==> src/rtl/pipe_pkg.sv <==
// Shared definitions for the MIPS pipeline stage registers.
//   - Control-field bit offsets in the EX/MEM control vector.
//   - The NOP control encoding that is driven whenever a stage holds no valid entry.
//   - Per-stage control widths and data word counts for ID/EX, EX/MEM and MEM/WB.
// No ports. The top-level register is pipe_stage_reg.
package pipe_pkg;

    // EX/MEM control layout: PCSrc[7:5] RegWr[4] MemWr[3] MemRd[2] MemToReg[1:0]
    localparam int unsigned CTRL_PCSRC_LSB    = 5;
    localparam int unsigned CTRL_PCSRC_W      = 3;
    localparam int unsigned CTRL_REGWR_BIT    = 4;
    localparam int unsigned CTRL_MEMWR_BIT    = 3;
    localparam int unsigned CTRL_MEMRD_BIT    = 2;
    localparam int unsigned CTRL_MEMTOREG_LSB = 0;
    localparam int unsigned CTRL_MEMTOREG_W   = 2;

    // All-zero control is a bubble: no register write and no memory access.
    localparam logic [7:0] CTRL_NOP = 8'h00;

    // Per-stage instantiation constants.
    localparam int unsigned IDEX_CTRL_W   = 12;
    localparam int unsigned IDEX_N_WORDS  = 4;
    localparam int unsigned EXMEM_CTRL_W  = 8;
    localparam int unsigned EXMEM_N_WORDS = 4;
    localparam int unsigned MEMWB_CTRL_W  = 3;
    localparam int unsigned MEMWB_N_WORDS = 3;

endpackage

==> src/rtl/pipe_slot.sv <==
// One storage slot of a pipeline stage register: a valid bit plus a payload flop.
// Ports:
//   clk    in   clock, rising edge
//   rst_n  in   asynchronous active-low reset (clears valid and payload)
//   load   in   capture d into the payload and set valid
//   clr    in   clear valid (has priority over load); payload keeps its value
//   d      in   W   payload to capture
//   valid  out  slot holds an entry
//   q      out  W   stored payload
module pipe_slot #(
    parameter int unsigned W = 1
) (
    input  logic         clk,
    input  logic         rst_n,
    input  logic         load,
    input  logic         clr,
    input  logic [W-1:0] d,
    output logic         valid,
    output logic [W-1:0] q
);

    always_ff @(posedge clk or negedge rst_n) begin
        if (!rst_n) begin
            valid <= 1'b0;
            q     <= '0;
        end else begin
            if (clr) begin
                valid <= 1'b0;
            end else if (load) begin
                valid <= 1'b1;
                q     <= d;
            end
        end
    end

endmodule

==> src/rtl/pipe_stage_reg.sv <==
// Parametrised MIPS pipeline stage register (ID/EX, EX/MEM, MEM/WB) with a valid/ready
// handshake, a main + skid slot pair for stalls, and a synchronous flush that inserts a bubble.
// Optional feature macro: PSR_PERF_CNT_EN enables saturating stall/flush counters; when it is
// undefined the counter outputs are constant zero and no counter flops exist.
// Ports:
//   clk        in   clock, rising edge
//   Reset      in   asynchronous active-low reset
//   flush      in   drop all held and incoming entries
//   in_valid   in   upstream entry valid
//   in_ready   out  stage can accept (registered: !skid_valid)
//   ctrl_in    in   CTRL_W control fields
//   data_in    in   N_WORDS*DATA_W packed data words, word 0 at LSB
//   rd_in      in   ADDR_W destination register address
//   out_valid  out  downstream entry valid
//   out_ready  in   downstream accepts
//   ctrl_out   out  control, forced to NOP when out_valid=0
//   data_out   out  data words of the main slot
//   rd_out     out  destination address of the main slot
//   stall_cnt  out  CNT_W cycles with out_valid & !out_ready
//   flush_cnt  out  CNT_W flushes that discarded at least one valid entry
module pipe_stage_reg
    import pipe_pkg::*;
#(
    parameter int unsigned CTRL_W  = EXMEM_CTRL_W,
    parameter int unsigned DATA_W  = 32,
    parameter int unsigned N_WORDS = EXMEM_N_WORDS,
    parameter int unsigned ADDR_W  = 5,
    parameter int unsigned CNT_W   = 16
) (
    input  logic                      clk,
    input  logic                      Reset,
    input  logic                      flush,
    input  logic                      in_valid,
    output logic                      in_ready,
    input  logic [CTRL_W-1:0]         ctrl_in,
    input  logic [N_WORDS*DATA_W-1:0] data_in,
    input  logic [ADDR_W-1:0]         rd_in,
    output logic                      out_valid,
    input  logic                      out_ready,
    output logic [CTRL_W-1:0]         ctrl_out,
    output logic [N_WORDS*DATA_W-1:0] data_out,
    output logic [ADDR_W-1:0]         rd_out,
    output logic [CNT_W-1:0]          stall_cnt,
    output logic [CNT_W-1:0]          flush_cnt
);

    localparam int unsigned PAY_W = CTRL_W + N_WORDS * DATA_W + ADDR_W;

    logic             main_valid, skid_valid;
    logic [PAY_W-1:0] main_q, skid_q, main_d, in_payload;
    logic             main_load, main_clr, skid_load, skid_clr;
    logic             accept, pop;

    assign in_payload = {ctrl_in, data_in, rd_in};

    // Ready depends only on a flop so no combinational ready chain forms across stages.
    assign in_ready = ~skid_valid;
    assign accept   = in_valid & in_ready & ~flush;
    assign pop      = main_valid & out_ready;

    always_comb begin
        main_load = 1'b0;
        main_clr  = 1'b0;
        skid_load = 1'b0;
        skid_clr  = 1'b0;
        main_d    = in_payload;
        if (flush) begin
            main_clr = 1'b1;
            skid_clr = 1'b1;
        end else if (pop) begin
            if (skid_valid) begin
                // Skid is older than anything upstream; in_ready was low so nothing is accepted.
                main_load = 1'b1;
                main_d    = skid_q;
                skid_clr  = 1'b1;
            end else if (accept) begin
                main_load = 1'b1;
            end else begin
                main_clr = 1'b1;
            end
        end else if (accept) begin
            if (!main_valid) begin
                main_load = 1'b1;
            end else begin
                skid_load = 1'b1;
            end
        end
    end

    pipe_slot #(
        .W (PAY_W)
    ) u_main (
        .clk   (clk),
        .rst_n (Reset),
        .load  (main_load),
        .clr   (main_clr),
        .d     (main_d),
        .valid (main_valid),
        .q     (main_q)
    );

    pipe_slot #(
        .W (PAY_W)
    ) u_skid (
        .clk   (clk),
        .rst_n (Reset),
        .load  (skid_load),
        .clr   (skid_clr),
        .d     (in_payload),
        .valid (skid_valid),
        .q     (skid_q)
    );

    assign out_valid = main_valid;
    assign ctrl_out  = main_valid ? main_q[PAY_W-1 -: CTRL_W] : CTRL_W'(CTRL_NOP);
    assign data_out  = main_q[ADDR_W +: N_WORDS*DATA_W];
    assign rd_out    = main_q[ADDR_W-1:0];

`ifdef PSR_PERF_CNT_EN
    logic [CNT_W-1:0] stall_q, flush_q;

    always_ff @(posedge clk or negedge Reset) begin
        if (!Reset) begin
            stall_q <= '0;
            flush_q <= '0;
        end else begin
            if (main_valid && !out_ready && stall_q != '1) begin
                stall_q <= stall_q + CNT_W'(1);
            end
            if (flush && (main_valid || skid_valid) && flush_q != '1) begin
                flush_q <= flush_q + CNT_W'(1);
            end
        end
    end

    assign stall_cnt = stall_q;
    assign flush_cnt = flush_q;
`else
    assign stall_cnt = '0;
    assign flush_cnt = '0;
`endif

endmodule
==> config.mk <==
export PLATFORM = asap7
export DESIGN_NAME = pipe_stage_reg
export DESIGN_NICKNAME = d
export VERILOG_FILES = /design/src/rtl/pipe_pkg.sv /design/src/rtl/pipe_slot.sv /design/src/rtl/pipe_stage_reg.sv
export SDC_FILE = /design/constraint.sdc
export NUM_CORES = 1
export LEC_CHECK = 0
export BUFFER_PORTS_ARGS = -buffer_cell BUFx3_ASAP7_75t_R
export CAP_MARGIN = 40
export CORE_ASPECT_RATIO = 1.75
export CORE_MARGIN = 0.5
export CORE_UTILIZATION = 62
export CORNER = TC
export CTS_CLUSTER_SIZE = 25
export DETAILED_ROUTE_END_ITERATION = 12
export PLACE_DENSITY = 0.9
export SETUP_SLACK_MARGIN = 15.0
export SLEW_MARGIN = 10
export SYNTH_ARGS = -nofsm -noshare
export SYNTH_HDL_FRONTEND = slang
export SYNTH_SLANG_ARGS = --single-unit
==> constraint.sdc <==
# times in ps, capacitances in fF
create_clock -name clk -period 500 [get_ports clk]
set_input_delay 100 -clock clk [delete_from_list [all_inputs] [get_ports clk]]
set_output_delay 100 -clock clk [all_outputs]
set_load 0.5 [all_outputs]
==> results_tabular.tex, run 1 <==
\begin{tabular}{lr}
\hline
Metric & Value \\
\hline
\multicolumn{2}{l}{\textbf{Run status}} \\
\quad Status & finished clean \\
\multicolumn{2}{l}{\textbf{Run}} \\
\quad Number of max-cap violations & 0 \\
\multicolumn{2}{l}{\textbf{Synthesis}} \\
\quad Synthesis-stage register bit count & 284 \\
\quad Area share of the largest cell type after synthesis & 47.3\% \\
\quad Post-synthesis cell count & 1,738 \\
\quad Cell types with the largest area share after synthesis & DFFASRHQNx1, AO21x1, BUFx2, AOI21x1, OA21x2 \\
\quad Distinct cells, synth & 20 \\
\quad Total number of yosys warnings & 1 \\
\quad Mapped cell area & 227 um\^{}2 \\
\quad Mean Syn Cell Area & 0.131 um\^{}2 \\
\quad Leading area contributor after synthesis & DFFASRHQNx1 \\
\quad Fraction of the yosys area taken by sequential cells & 47.3\% \\
\multicolumn{2}{l}{\textbf{Power and ir drop}} \\
\quad IR drop worst, VDD & 3.69 mV \\
\quad Power density over cell area & 8040 nW/um\^{}2 \\
\quad Sequential share of power & 46.6\% \\
\quad Static power due to leakage & 176 nW \\
\quad Net switching power of the design & 632 uW \\
\quad Gate power share & 29.3\% \\
\quad Proportion of total power due to net switching & 30.2\% \\
\quad Clock power share & 24.0\% \\
\quad Cell-internal power & 1.46 mW \\
\quad Post-layout total power & 2.09 mW \\
\multicolumn{2}{l}{\textbf{Final layout}} \\
\quad Fraction of final layout cells with drive strength greater than 1 & 23.4\% \\
\quad Final instance area & 260 um\^{}2 \\
\quad Ant diodes & 0 \\
\quad Final instance count without filler cells & 2,270 \\
\quad Most common cell after layout, fill and taps aside & BUFx3 \\
\quad Number of nets in the layout & 2,220 \\
\quad Syn-to-layout area delta & 14.5\% \\
\quad Commonest cells after routing, fill and taps aside & BUFx3, DFFASRHQNx1, TIEHIx1 \\
\multicolumn{2}{l}{\textbf{Placed design}} \\
\quad Total half-perimeter wirelength after legalization and detailed placement & 3000 um \\
\quad Worst setup slack after placement & 137 ps \\
\quad Final weighted congestion in routability-driven placement & 0.552 \\
\quad Count of placed standard cells including taps & 2,241 \\
\quad Number of buffers added on ports & 288 \\
\quad Post-detailed-placement cell area & 253 um\^{}2 \\
\multicolumn{2}{l}{\textbf{Clock tree}} \\
\quad Number of buffers inserted for hold repair after clock tree synthesis & 0 \\
\quad Worst-path clk slew & 18 ps \\
\quad Maximum level of the CTS H-tree & 1 \\
\quad Cts bufs inserted & 16 \\
\quad Clock tree root buffer cell & BUFx8 \\
\quad CTS resizes & 0 \\
\quad CTS tree & built \\
\quad Postcts setup bufs & 0 \\
\quad Bufs on Longest Clock Path & 3 \\
\quad Later-pin clock latency in the skew report & 85 ps \\
\quad Clock sinks & 284 \\
\multicolumn{2}{l}{\textbf{Setup path}} \\
\quad Crit. End Element & output port \\
\quad Crit Path Category & flop to output port \\
\quad Max Fanout on Critical Path & 142 \\
\quad Flop-to-flop setup slack & 122 ps \\
\quad Crit path arrival time & 352 ps \\
\quad Required time worst endpoint & 400 ps \\
\quad Startpoint type of the worst setup path & flop \\
\multicolumn{2}{l}{\textbf{Routing}} \\
\quad Ratio of routed vias to standard cells & 7.10 \\
\quad Mean routed wirelength per cell & 2.10 um \\
\quad DRC violation count after routing & 0 \\
\quad First-pass iteration count of the detailed router & 4 \\
\quad Drt initial violations & 412 \\
\quad Detail Route Antenna Nets & 0 \\
\quad Final wirelength & 4770 um \\
\quad Vias after detailed routing & 16.1k \\
\quad Routed M3 length & 2490 um \\
\quad Max Used Layer & M5 \\
\quad M2 wire length & 1450 um \\
\quad Routed wl M4 & 697 um \\
\multicolumn{2}{l}{\textbf{Global route}} \\
\quad Global-route wire length before repair & 7700 um \\
\quad Via count of the first global-routing pass & 15.3k \\
\quad Global route total overflow & 0 \\
\quad Pin count of the biggest net entering global routing & 143 \\
\quad Combined global-route utilization of all metal layers & 14.0\% \\
\multicolumn{2}{l}{\textbf{Floorplanning}} \\
\quad Standard-cell row count & 93 \\
\quad Horizontal extent of the die & 15.5 um \\
\quad Top-level port count & 321 \\
\quad Effective utilization at floorplan & 62.8\% \\
\quad Core Area & 362 um\^{}2 \\
\quad Area of the die & 408 um\^{}2 \\
\quad Y dimension of the die & 26.3 um \\
\multicolumn{2}{l}{\textbf{STA}} \\
\quad Max Clk Rate & 2.21 GHz \\
\quad Number of endpoints failing setup at the final stage & 0 \\
\quad Max\_slew headroom & 30.2\% \\
\quad Clock period minus final worst setup slack & 452 ps \\
\quad Crit share post-route & 90.4\% \\
\quad Worst path setup slack after routing & 47.8 ps \\
\quad Final-layout setup total negative slack & 0 ps \\
\quad Setup repair after global routing missed its margin & no \\
\quad Count of pins over their slew limit & 0 \\
\quad Transition at the pin with the smallest max-transition slack & 223 ps \\
\quad Endpoints failing hold & 0 \\
\quad Post-route clock skew & 7.16 ps \\
\multicolumn{2}{l}{\textbf{Worst hold path}} \\
\quad Kind of path behind the tightest hold check & input port to asynchronous set/reset pin \\
\hline
\end{tabular}
## through the flow
stage | hold slack (ps) | util (%)
after floorplan | 69.0 | -
after global placement | 70.8 | 69.3
after detailed placement | 70.3 | 70.0
after CTS | 22.4 | 71.8
after global routing | 11.5 | 71.9
final | 12.2 | 71.9
## cells in the mapped netlist
| library cell | count |
|---|---|
| OA21x2 | 142 |
| AND4x1 | 141 |
| BUFx6f | 1 |
| AOI21x1 | 142 |
| NAND2x1 | 2 |
| DFFASRHQNx1 | 284 |
| AND5x2 | 1 |
| NOR2x2 | 1 |
| INVx2 | 2 |
| TIEHIx1 | 1 |
| INVx1 | 276 |
| AO21x1 | 284 |
| BUFx4f | 2 |
| BUFx3 | 40 |
| OR4x1 | 1 |
| OA211x2 | 1 |
| BUFx2 | 265 |
| OAI21x1 | 1 |
| NOR2x1 | 150 |
| TIELOx1 | 1 |
## kinds of logic (layout without fill, tap and decap cells)
group | after synthesis | in the layout | share of synthesized area, %
and+or+nand+nor | 296 | 296 | 12.4
DFF | 284 | 284 | 47.3
AOI/OAI and AO/OA | 570 | 570 | 24.7
other | 2 | 316 | 0.0385
buffers and inverters | 586 | 618 | 15.6
## area by class of cell
| type | instances | area, um^2 |
|---|---|---|
| Clock buffer | 25 | 6.27 |
| Clock inverter | 3 | 0.365 |
| Fill cell | 1719 | 102 |
| Inverter | 278 | 12.2 |
| Multi-Input combinational cell | 866 | 84.4 |
| Sequential cell | 284 | 108 |
| Tap cell | 186 | 5.42 |
| Tie cell | 316 | 13.8 |
| Timing Repair Buffer | 312 | 30.3 |
## flip-flops by register name (all words and copies together) (netlist names)
signal and cells:
u_skid.valid 1, u_skid.q 141, u_main.q 141, u_main.valid 1
## worst max-delay path, cell delays in order, from the launching register on
cell and delay, ps:
DFFASRHQNx1 121, INVx3 26, BUFx10 67, BUFx3 38
## power by group through the flow
stage          Clock (mW)  Sequential [mW]  Combinational (mW)
2_1_floorplan           0            0.970               0.497
3_3_place_gp            0            0.984               0.589
3_5_place_dp            0            0.989               0.608
4_1_cts             0.505            0.976               0.611
5_1_grt             0.521            0.985               0.643
6_report            0.503            0.976               0.614
## routing by layer
metal | track usage (%) | vias up
M1 | - | 5848
M2 | 31.5 | 8636
M3 | 30.4 | 1485
M4 | 3.96 | 142
M5 | 2.79 | 0
M6 | 0 | 0
M7 | 0 | -
## final timing paths
path	from	to	cells after the start
max	u_main.valid	out_valid	3
min	Reset	u_skid.q[8]	1
max reg2reg	u_main.valid	u_main.q[39]	6
min reg2reg	u_main.q[121]	u_main.q[121]	2
max in group asynchronous	Reset	u_main.q[94]	2
min in group clk	flush	u_main.valid	2
No activity file was read; power rests on OpenSTA's default activity.
==> run 2, diff against run 1 <==
--- a/config.mk
+++ b/config.mk
@@ -5,11 +5,12 @@
 export SDC_FILE = /design/constraint.sdc
 export NUM_CORES = 1
 export LEC_CHECK = 0
+export ABC_AREA = 1
 export BUFFER_PORTS_ARGS = -buffer_cell BUFx3_ASAP7_75t_R
 export CAP_MARGIN = 40
 export CORE_ASPECT_RATIO = 1.75
 export CORE_MARGIN = 0.5
-export CORE_UTILIZATION = 62
+export CORE_UTILIZATION = 63
 export CORNER = TC
 export CTS_CLUSTER_SIZE = 25
 export DETAILED_ROUTE_END_ITERATION = 12
==> run 2 against run 1 <==
  * Register-to-register slack lost 70 ps
  * Critical path type is now flop to flop
  * Final cell count grew 14%
  * Largest cell class is now multi-input combinational cells
  * Clock skew hardly changed
  * Flip-flop and latch count stayed put
  * Sequential power up 35%
  * Non-clock buffer count rose by 14
  * Count of clock-buffer cells in the layout shrank 4
  * Synthesized cell count grew 19%
  * Sequential share of layout area is 5.8 points lower
  * The flow now finishes with violations (max-slew violations)
==> results_tabular.tex, run 2 <==
\begin{tabular}{lr}
\hline
Metric & Value \\
\hline
\multicolumn{2}{l}{\textbf{Final layout}} \\
\quad Commonest cells after routing, fill and taps aside & BUFx3, NAND2x1 (was BUFx3, DFFASRHQNx1, TIEHIx1) \\
\quad Fraction of final layout cells with drive strength greater than 1 & 14.8\% (was 23.4\%) \\
\quad Number of nets in the layout & 2,526 (was 2,220) \\
\quad Most common cell after layout, fill and taps aside & BUFx3 (unchanged) \\
\quad Top flop regs & u\_main.q: 141 flops, u\_skid.q: 141 flops (unchanged) \\
\quad Final instance area & 303 um\^{}2 (was 260 um\^{}2) \\
\quad Number of inserted filler cells in the final layout & 2,050 (was 1,719) \\
\quad Ant diodes & 0 (unchanged) \\
\quad Syn-to-layout area delta & 11.4\% (was 14.5\%) \\
\multicolumn{2}{l}{\textbf{Synthesis}} \\
\quad Leading area contributor after synthesis & DFFASRHQNx1 (unchanged) \\
\quad Post-synthesis cell count & 2,072 (was 1,738) \\
\quad Distinct cells, synth & 21 (was 20) \\
\quad Total number of yosys warnings & 1 (unchanged) \\
\quad Fraction of the yosys area taken by sequential cells & 39.6\% (was 47.3\%) \\
\quad Predominant post-synthesis flop cell & DFFASRHQNx1 (unchanged) \\
\quad Synthesis-stage register bit count & 284 (unchanged) \\
\quad Ranking of synthesized cells by instance count & BUFx2, NAND2x1, DFFASRHQNx1, INVx1, OAI21x1 (was AO21x1, DFFASRHQNx1, INVx1, BUFx2, NOR2x1) \\
\quad Cell types with the largest area share after synthesis & DFFASRHQNx1, OAI21x1, NAND2x1, BUFx2, NOR3x1 (was DFFASRHQNx1, AO21x1, BUFx2, AOI21x1, OA21x2) \\
\quad Area share of the largest cell type after synthesis & 39.6\% (was 47.3\%) \\
\quad Mean Syn Cell Area & 0.131 um\^{}2 (about the same) \\
\quad FFs w/ async S/R, synth & 100\% (unchanged) \\
\quad Most frequent cell after synthesis & BUFx2 \\
\quad Mapped cell area & 272 um\^{}2 (was 227 um\^{}2) \\
\multicolumn{2}{l}{\textbf{Routing}} \\
\quad DRC violation count after routing & 0 (unchanged) \\
\quad Routed wl M4 & 745 um (was 697 um) \\
\quad Mean routed wirelength per cell & 2.26 um (was 2.10 um) \\
\quad Ratio of routed vias to standard cells & 7.41 (was 7.10) \\
\quad Drt initial violations & 452 (was 412) \\
\quad Detail Route Antenna Nets & 0 (unchanged) \\
\quad M2 wire length & 1830 um (was 1450 um) \\
\quad Routed M3 length & 3120 um (was 2490 um) \\
\quad Final wirelength & 5840 um (was 4770 um) \\
\quad First-pass iteration count of the detailed router & 4 (unchanged) \\
\quad Vias after detailed routing & 19.2k (was 16.1k) \\
\multicolumn{2}{l}{\textbf{Setup path}} \\
\quad Crit. End Element & flop (was output port) \\
\quad Startpoint type of the worst setup path & flop (unchanged) \\
\quad List of cells traversed by the critical path & INVx3 -> OAI21x1 -> BUFx10 -> BUFx6f -> OAI21x1 -> NAND2x1 (was INVx3 -> BUFx10 -> BUFx3) \\
\quad CP most frequent cell & OAI21x1 \\
\quad Delay contributed by the slowest stage of the critical path & 88 ps (was 121 ps) \\
\quad Flop-to-flop setup slack & 52 ps (was 122 ps) \\
\quad Worst path slowest cell & BUFx6f (was DFFASRHQNx1) \\
\quad Launching point of the worst reg2reg path & u\_skid.valid (was u\_main.valid) \\
\quad Crit path arrival time & 508 ps (was 352 ps) \\
\quad Buffers \& Inverters on Critical Path & 3 (unchanged) \\
\quad Cell count of the worst reg-to-reg path & 6 (unchanged) \\
\quad Endpoint of the worst register-to-register path & u\_main.q[116] (was u\_main.q[39]) \\
\quad Required time worst endpoint & 560 ps (was 400 ps) \\
\quad Gate family responsible for the most delay along the worst path & buffers and inverters (unchanged) \\
\quad Crit Path Category & flop to flop (was flop to output port) \\
\quad Max Fanout on Critical Path & 98 (was 142) \\
\multicolumn{2}{l}{\textbf{Placed design}} \\
\quad Final weighted congestion in routability-driven placement & 0.553 (was 0.552) \\
\quad Total half-perimeter wirelength after legalization and detailed placement & 3740 um (was 3000 um) \\
\quad Post-detailed-placement cell area & 297 um\^{}2 (was 253 um\^{}2) \\
\quad Number of buffers added on ports & 288 (unchanged) \\
\multicolumn{2}{l}{\textbf{Power and ir drop}} \\
\quad Sequential share of power & 42.0\% (was 46.6\%) \\
\quad Gate power share & 44.2\% (was 29.3\%) \\
\quad Net switching power of the design & 1.20 mW (was 632 uW) \\
\quad Proportion of total power due to net switching & 38.3\% (was 30.2\%) \\
\quad Post-layout total power & 3.14 mW (was 2.09 mW) \\
\quad Static power due to leakage & 182 nW (was 176 nW) \\
\quad Clock power share & 13.8\% (was 24.0\%) \\
\quad Power density over cell area & 10,400 nW/um\^{}2 (was 8040 nW/um\^{}2) \\
\quad IR drop worst, VDD & 5.38 mV (was 3.69 mV) \\
\quad Cell-internal power & 1.94 mW (was 1.46 mW) \\
\multicolumn{2}{l}{\textbf{STA}} \\
\quad Clock period minus final worst setup slack & 448 ps (was 452 ps) \\
\quad Count of pins over their slew limit & 17 (was 0) \\
\quad Max\_slew headroom & -3.74\% (was 30.2\%) \\
\quad Post-route clock skew & 7.20 ps (was 7.16 ps) \\
\quad Setup repair after global routing missed its margin & no (unchanged) \\
\quad Number of endpoints failing setup at the final stage & 0 (unchanged) \\
\quad Final-layout setup total negative slack & 0 ps (unchanged) \\
\quad Crit share post-route & 89.6\% (was 90.4\%) \\
\quad Transition at the pin with the smallest max-transition slack & 332 ps (was 223 ps) \\
\quad Max Clk Rate & 2.23 GHz (was 2.21 GHz) \\
\quad Endpoints failing hold & 0 (unchanged) \\
\quad Min Hold Slack & 16.4 ps (was 12.2 ps) \\
\multicolumn{2}{l}{\textbf{Floorplanning}} \\
\quad Effective utilization at floorplan & 63.9\% (was 62.8\%) \\
\quad Y dimension of the die & 28.5 um (was 26.3 um) \\
\quad Core Area & 426 um\^{}2 (was 362 um\^{}2) \\
\quad Area of the die & 475 um\^{}2 (was 408 um\^{}2) \\
\quad Horizontal extent of the die & 16.7 um (was 15.5 um) \\
\quad Standard-cell row count & 101 (was 93) \\
\quad Top-level port count & 321 (unchanged) \\
\multicolumn{2}{l}{\textbf{Clock tree}} \\
\quad Bufs on Longest Clock Path & 3 (unchanged) \\
\quad CTS tree & built (unchanged) \\
\quad Cts bufs inserted & 15 (was 16) \\
\quad Maximum level of the CTS H-tree & 1 (unchanged) \\
\quad Worst-path clk slew & 18 ps (about the same) \\
\quad Clock tree root buffer cell & BUFx8 (unchanged) \\
\quad Number of buffers inserted for hold repair after clock tree synthesis & 0 (unchanged) \\
\quad CTS resizes & 0 (unchanged) \\
\quad Later-pin clock latency in the skew report & 83 ps (was 85 ps) \\
\quad Postcts setup bufs & 0 (unchanged) \\
\quad Clock sinks & 284 (unchanged) \\
\multicolumn{2}{l}{\textbf{Run status}} \\
\quad Status & finished, violations left (was finished clean) \\
\quad Violated checks & max-slew violations \\
\multicolumn{2}{l}{\textbf{Global route}} \\
\quad Via count of the first global-routing pass & 18.2k (was 15.3k) \\
\quad Global-route wire length before repair & 9300 um (was 7700 um) \\
\quad Global route total overflow & 0 (unchanged) \\
\quad Pin count of the biggest net entering global routing & 143 (unchanged) \\
\quad Combined global-route utilization of all metal layers & 14.8\% (was 14.0\%) \\
\multicolumn{2}{l}{\textbf{Worst hold path}} \\
\quad Kind of path behind the tightest hold check & input port to asynchronous set/reset pin (unchanged) \\
\multicolumn{2}{l}{\textbf{Run}} \\
\quad Number of max-cap violations & 0 (unchanged) \\
\hline
\end{tabular}
==> run 2: cells by family after synthesis <==
family | share of synthesized area, %
other | 0.0322
buffers and inverters | 14.2
AND/OR/NAND/NOR | 23.2
flip-flops | 39.6
AO/OA/AOI/OAI | 22.9
==> run 2: per-stage QoR <==
stage	std cells	setup slack, ps	utilization [%]
floorplan	2386	206	-
global placement	2560	127	69.4
detailed placement	2563	112	69.7
CTS	2584	142	70.9
global route	2586	68.6	71.1
finish	2586	51.9	71.1
==> run 2: how the worst max path moves through the flow <==
stage / slack, ps / depth (start not counted) / startpoint / to
2_1_floorplan: 206 / 9 / flush / u_main.q[100]
3_3_place_gp: 127 / 7 / flush / u_main.q[94]
3_5_place_dp: 112 / 7 / flush / u_main.q[88]
4_1_cts: 142 / 6 / u_skid.valid / u_main.q[78]
5_1_grt: 69 / 6 / u_skid.valid / u_main.q[116]
6_report: 52 / 6 / u_skid.valid / u_main.q[116]
==> run 2: metal layers <==
layer	global-route usage, %	share of wire, %	up-vias
M1	-	-	6872
M2	33.3	31	10500
M3	33.3	53	1643
M4	2.43	13	161
M5	2.51	2.3	2
M6	0	0	2
M7	0.130	0.10	-
==> run 2: area by class of cell <==
type / count / area (um^2) / share of cell area, %
multi-input combinational: 1149 / 125 / 41.4
tap: 202 / 5.89 / 1.95
timing repair buffer: 326 / 32.0 / 10.6
clock buffer: 21 / 5.15 / 1.70
tie: 316 / 13.8 / 4.57
sequential: 284 / 108 / 35.6
inverter: 288 / 12.8 / 4.23
==> run 2: power groups by stage <==
stage          combinational, mW  clock, mW  sequential, mW
2_1_floorplan               1.16          0            1.31
3_3_place_gp                1.34          0            1.32
3_5_place_dp                1.37          0            1.33
4_1_cts                     1.38      0.434            1.32
5_1_grt                     1.45      0.454            1.33
6_report                    1.39      0.434            1.32
==> run 3, diff against run 2 <==
--- a/config.mk
+++ b/config.mk
@@ -6,17 +6,20 @@
 export NUM_CORES = 1
 export LEC_CHECK = 0
 export ABC_AREA = 1
-export BUFFER_PORTS_ARGS = -buffer_cell BUFx3_ASAP7_75t_R
 export CAP_MARGIN = 40
 export CORE_ASPECT_RATIO = 1.75
 export CORE_MARGIN = 0.5
-export CORE_UTILIZATION = 63
+export CORE_UTILIZATION = 65
 export CORNER = TC
 export CTS_CLUSTER_SIZE = 25
 export DETAILED_ROUTE_END_ITERATION = 12
-export PLACE_DENSITY = 0.9
+export DONT_BUFFER_PORTS = 1
+export PLACE_DENSITY = 0.86
 export SETUP_SLACK_MARGIN = 15.0
 export SLEW_MARGIN = 10
 export SYNTH_ARGS = -nofsm -noshare
 export SYNTH_HDL_FRONTEND = slang
+export SYNTH_HIERARCHICAL = 1
+export SYNTH_MINIMUM_KEEP_SIZE = 0
 export SYNTH_SLANG_ARGS = --single-unit
+export TNS_END_PERCENT = 1
==> run 3 against run 2 <==
  * The run still ends with max-slew violations unresolved
  * Highest routed layer is now M5
  * Critical path depth increased by 2
  * Flip-flop and latch count unchanged
  * Critical endpoint is now u_main/q[80]
  * Die area is 16% higher
==> results_tabular.tex, run 3 <==
\begin{tabular}{lr}
\hline
Metric & Value \\
\hline
\multicolumn{2}{l}{\textbf{Clock tree}} \\
\quad Maximum level of the CTS H-tree & 1 (unchanged) \\
\quad Worst-path clk slew & 20 ps (was 18 ps) \\
\quad Clock sinks & 284 (unchanged) \\
\quad Postcts setup bufs & 0 (unchanged) \\
\quad Later-pin clock latency in the skew report & 87 ps (was 83 ps) \\
\quad Cts bufs inserted & 16 (was 15) \\
\quad Clock tree root buffer cell & BUFx8 (unchanged) \\
\quad Bufs on Longest Clock Path & 3 (unchanged) \\
\quad CTS tree & built (unchanged) \\
\multicolumn{2}{l}{\textbf{Setup path}} \\
\quad Buffers \& Inverters on Critical Path & 3 (unchanged) \\
\quad List of cells traversed by the critical path & INVx1 -> NAND2x1 -> OR3x1 -> NAND2x1 -> BUFx3 -> BUFx3 -> OAI21x1 -> NAND2x2 (was INVx3 -> OAI21x1 -> BUFx10 -> BUFx6f -> OAI21x1 -> NAND2x1) \\
\quad Crit Path Category & flop to flop (unchanged) \\
\quad Stages on worst setup path & 8 (was 6) \\
\quad Crit path arrival time & 439 ps (was 508 ps) \\
\quad Max Fanout on Critical Path & 31 (was 98) \\
\quad Worst path slowest cell & BUFx3 (was BUFx6f) \\
\quad Startpoint type of the worst setup path & flop (unchanged) \\
\quad Delay contributed by the slowest stage of the critical path & 58 ps (was 88 ps) \\
\quad Required time worst endpoint & 563 ps (was 560 ps) \\
\quad Gate family responsible for the most delay along the worst path & buffers and inverters (unchanged) \\
\quad Cell count of the worst reg-to-reg path & 8 (was 6) \\
\quad Crit. End Element & flop (unchanged) \\
\multicolumn{2}{l}{\textbf{Final layout}} \\
\quad Ant diodes & 0 (unchanged) \\
\quad Fraction of the core area covered by cells at the end of the flow & 67.7\% (was 71.1\%) \\
\quad Number of nets in the layout & 2,402 (was 2,526) \\
\quad Fraction of final layout cells with drive strength greater than 1 & 17.6\% (was 14.8\%) \\
\quad Commonest cells after routing, fill and taps aside & INVx1, DFFASRHQNx1, TIEHIx1 (was BUFx3, NAND2x1) \\
\quad Most common cell after layout, fill and taps aside & INVx1 (was BUFx3) \\
\quad Syn-to-layout area delta & 3.64\% (was 11.4\%) \\
\quad Top flop regs & u\_main/q: 141 flops, u\_skid/q: 141 flops (was u\_main.q: 141 flops, u\_skid.q: 141 flops) \\
\quad Final instance area & 341 um\^{}2 (was 303 um\^{}2) \\
\multicolumn{2}{l}{\textbf{STA}} \\
\quad Setup repair after global routing missed its margin & no (unchanged) \\
\quad Post-route clock skew & 9.11 ps (was 7.20 ps) \\
\quad Worst path setup slack after routing & 124 ps (was 51.9 ps) \\
\quad Transition at the pin with the smallest max-transition slack & 368 ps (was 332 ps) \\
\quad Count of pins over their slew limit & 50 (was 17) \\
\quad Endpoints failing hold & 0 (unchanged) \\
\quad Final-layout setup total negative slack & 0 ps (unchanged) \\
\quad Number of endpoints failing setup at the final stage & 0 (unchanged) \\
\quad Crit share post-route & 75.2\% (was 89.6\%) \\
\quad Max\_slew headroom & -15.1\% (was -3.74\%) \\
\quad Max Clk Rate & 2.66 GHz (was 2.23 GHz) \\
\quad Clock period minus final worst setup slack & 376 ps (was 448 ps) \\
\multicolumn{2}{l}{\textbf{Placed design}} \\
\quad Post-detailed-placement cell area & 333 um\^{}2 (was 297 um\^{}2) \\
\quad Total half-perimeter wirelength after legalization and detailed placement & 4000 um (was 3740 um) \\
\quad Number of buffers added on ports & 0 (was 288) \\
\quad Final weighted congestion in routability-driven placement & 0.569 (was 0.553) \\
\quad Worst setup slack after placement & 104 ps (was 112 ps) \\
\multicolumn{2}{l}{\textbf{Synthesis}} \\
\quad Synthesis-stage register bit count & 284 (unchanged) \\
\quad Post-synthesis cell count & 2,087 (was 2,072) \\
\quad Most frequent cell after synthesis & INVx1 (was BUFx2) \\
\quad Distinct cells, synth & 22 (was 21) \\
\quad FFs w/ async S/R, synth & 100\% (unchanged) \\
\quad Total number of yosys warnings & 34 (was 1) \\
\quad Cell types with the largest area share after synthesis & DFFASRHQNx1, NAND3x2, OAI21x1, NOR3x1, NAND2x2 (was DFFASRHQNx1, OAI21x1, NAND2x1, BUFx2, NOR3x1) \\
\quad Leading area contributor after synthesis & DFFASRHQNx1 (unchanged) \\
\quad Fraction of the yosys area taken by sequential cells & 32.7\% (was 39.6\%) \\
\quad Area share of the largest cell type after synthesis & 32.7\% (was 39.6\%) \\
\quad Predominant post-synthesis flop cell & DFFASRHQNx1 (unchanged) \\
\quad Mapped cell area & 329 um\^{}2 (was 272 um\^{}2) \\
\quad Ranking of synthesized cells by instance count & INVx1, DFFASRHQNx1, OAI21x1, NAND3x2, NAND2x1 (was BUFx2, NAND2x1, DFFASRHQNx1, INVx1, OAI21x1) \\
\quad Mean Syn Cell Area & 0.158 um\^{}2 (was 0.131 um\^{}2) \\
\multicolumn{2}{l}{\textbf{Power and ir drop}} \\
\quad IR drop worst, VDD & 2.69 mV (was 5.38 mV) \\
\quad Static power due to leakage & 204 nW (was 182 nW) \\
\quad Power density over cell area & 5030 nW/um\^{}2 (was 10,400 nW/um\^{}2) \\
\multicolumn{2}{l}{\textbf{Global route}} \\
\quad Pin count of the biggest net entering global routing & 198 (was 143) \\
\quad Via count of the first global-routing pass & 17.3k (was 18.2k) \\
\quad Global-route wire length before repair & 9400 um (was 9300 um) \\
\quad Combined global-route utilization of all metal layers & 13.2\% (was 14.8\%) \\
\quad Global route total overflow & 0 (unchanged) \\
\multicolumn{2}{l}{\textbf{Floorplanning}} \\
\quad Core Area & 504 um\^{}2 (was 426 um\^{}2) \\
\quad Area of the die & 554 um\^{}2 (was 475 um\^{}2) \\
\quad Y dimension of the die & 30.8 um (was 28.5 um) \\
\quad Horizontal extent of the die & 18.0 um (was 16.7 um) \\
\quad Standard-cell row count & 110 (was 101) \\
\quad Top-level port count & 321 (unchanged) \\
\quad Effective utilization at floorplan & 65.3\% (was 63.9\%) \\
\multicolumn{2}{l}{\textbf{Routing}} \\
\quad Final wirelength & 5960 um (was 5840 um) \\
\quad Drt initial violations & 314 (was 452) \\
\quad DRC violation count after routing & 0 (unchanged) \\
\quad Routed M3 length & 3150 um (was 3120 um) \\
\quad Routed wl M4 & 767 um (was 745 um) \\
\quad Vias after detailed routing & 18.1k (was 19.2k) \\
\quad Mean routed wirelength per cell & 2.40 um (was 2.26 um) \\
\quad Ratio of routed vias to standard cells & 7.29 (was 7.41) \\
\quad M2 wire length & 1880 um (was 1830 um) \\
\quad Detail Route Antenna Nets & 0 (unchanged) \\
\quad First-pass iteration count of the detailed router & 4 (unchanged) \\
\multicolumn{2}{l}{\textbf{Worst hold path}} \\
\quad Kind of path behind the tightest hold check & input port to flop (was input port to asynchronous set/reset pin) \\
\quad Worst hold stages & 2 \\
\multicolumn{2}{l}{\textbf{Run}} \\
\quad Number of max-cap violations & 0 (unchanged) \\
\multicolumn{2}{l}{\textbf{Run status}} \\
\quad Status & finished, violations left (unchanged) \\
\quad Violated checks & max-slew violations (unchanged) \\
\hline
\end{tabular}
[run 3: cell count changes in the layout (fill, tap and decap cells not counted), sizes merged, moves of 2 or more]
cell / delta
NAND3: +283
BUF: -268
AO21: -142
OR4: -141
NOR2: +133
INV: +9
AND2: +7
OAI21: -2
OR3: +2
[run 3: logic make-up (layout without fill, tap and decap cells)]
group                  after synthesis  after routing  synth area share [%]
buffers and inverters              510            376                  10.9
other                                3            316                0.0399
AO/OA/AOI/OAI                      426            426                  15.1
flip-flops                         284            284                  32.7
AND/OR/NAND/NOR                    864            864                  41.2
[run 3: through the flow]
stage / hold WS [ps] / power, mW / cells
2_1_floorplan: 64.2 / 1.20 / 2400
3_3_place_gp: 66.0 / 1.20 / 2455
3_5_place_dp: 66.7 / 1.22 / 2455
4_1_cts: 4.01 / 1.71 / 2484
5_1_grt: 10.4 / 1.77 / 2486
6_report: 15.8 / 1.71 / 2486
[run 3: final cells by class]
| class | instances | area [um^2] |
|---|---|---|
| Clock buffer | 23 | 5.95 |
| Clock inverter | 5 | 0.467 |
| Fill cell | 2235 | 163 |
| Inverter | 292 | 13.4 |
| Multi-Input combinational cell | 1290 | 185 |
| Sequential cell | 284 | 108 |
| Tap cell | 220 | 6.42 |
| Tie cell | 316 | 13.8 |
| Timing Repair Buffer | 56 | 8.02 |
[run 3: power breakdown]
part / internal (mW) / total (mW) / switching [mW]
Combinational: 0.165 / 0.528 / 0.363
Sequential: 0.657 / 0.690 / 0.0336
Clock: 0.254 / 0.496 / 0.242
[run 3: worst reg2reg max path, stage delays in order (launching register included)]
cell	delay, ps
DFFASRHQNx1	56
INVx1	31
NAND2x1	19
OR3x1	31
NAND2x1	47
BUFx3	38
BUFx3	59
OAI21x1	52
NAND2x2	19
[run 3: worst paths after layout]
path / start / end / slack, ps
worst max-delay path: u_main/valid / u_main/q[80] / 124
worst min-delay path: data_in[43] / u_skid/q[48] / 16
worst max register to register: u_main/valid / u_main/q[80] / 124
worst min register to register: u_main/q[134] / u_main/q[134] / 66
max in group asynchronous: Reset / u_main/q[78] / 300
min in group asynchronous: Reset / u_skid/q[53] / 17
[run 3: timing repair]
action,4_1_cts,5_1_grt
hold buffers,1,0
hold endpoints to repair,88,0
setup endpoints to repair,0,0
[run 3: per-layer routing]
metal	share of wire [%]	global-route usage, %
M7	0	0
M6	0	0
M5	2.8	2.23
M4	13	5.10
M3	53	28.6
M2	32	28.4
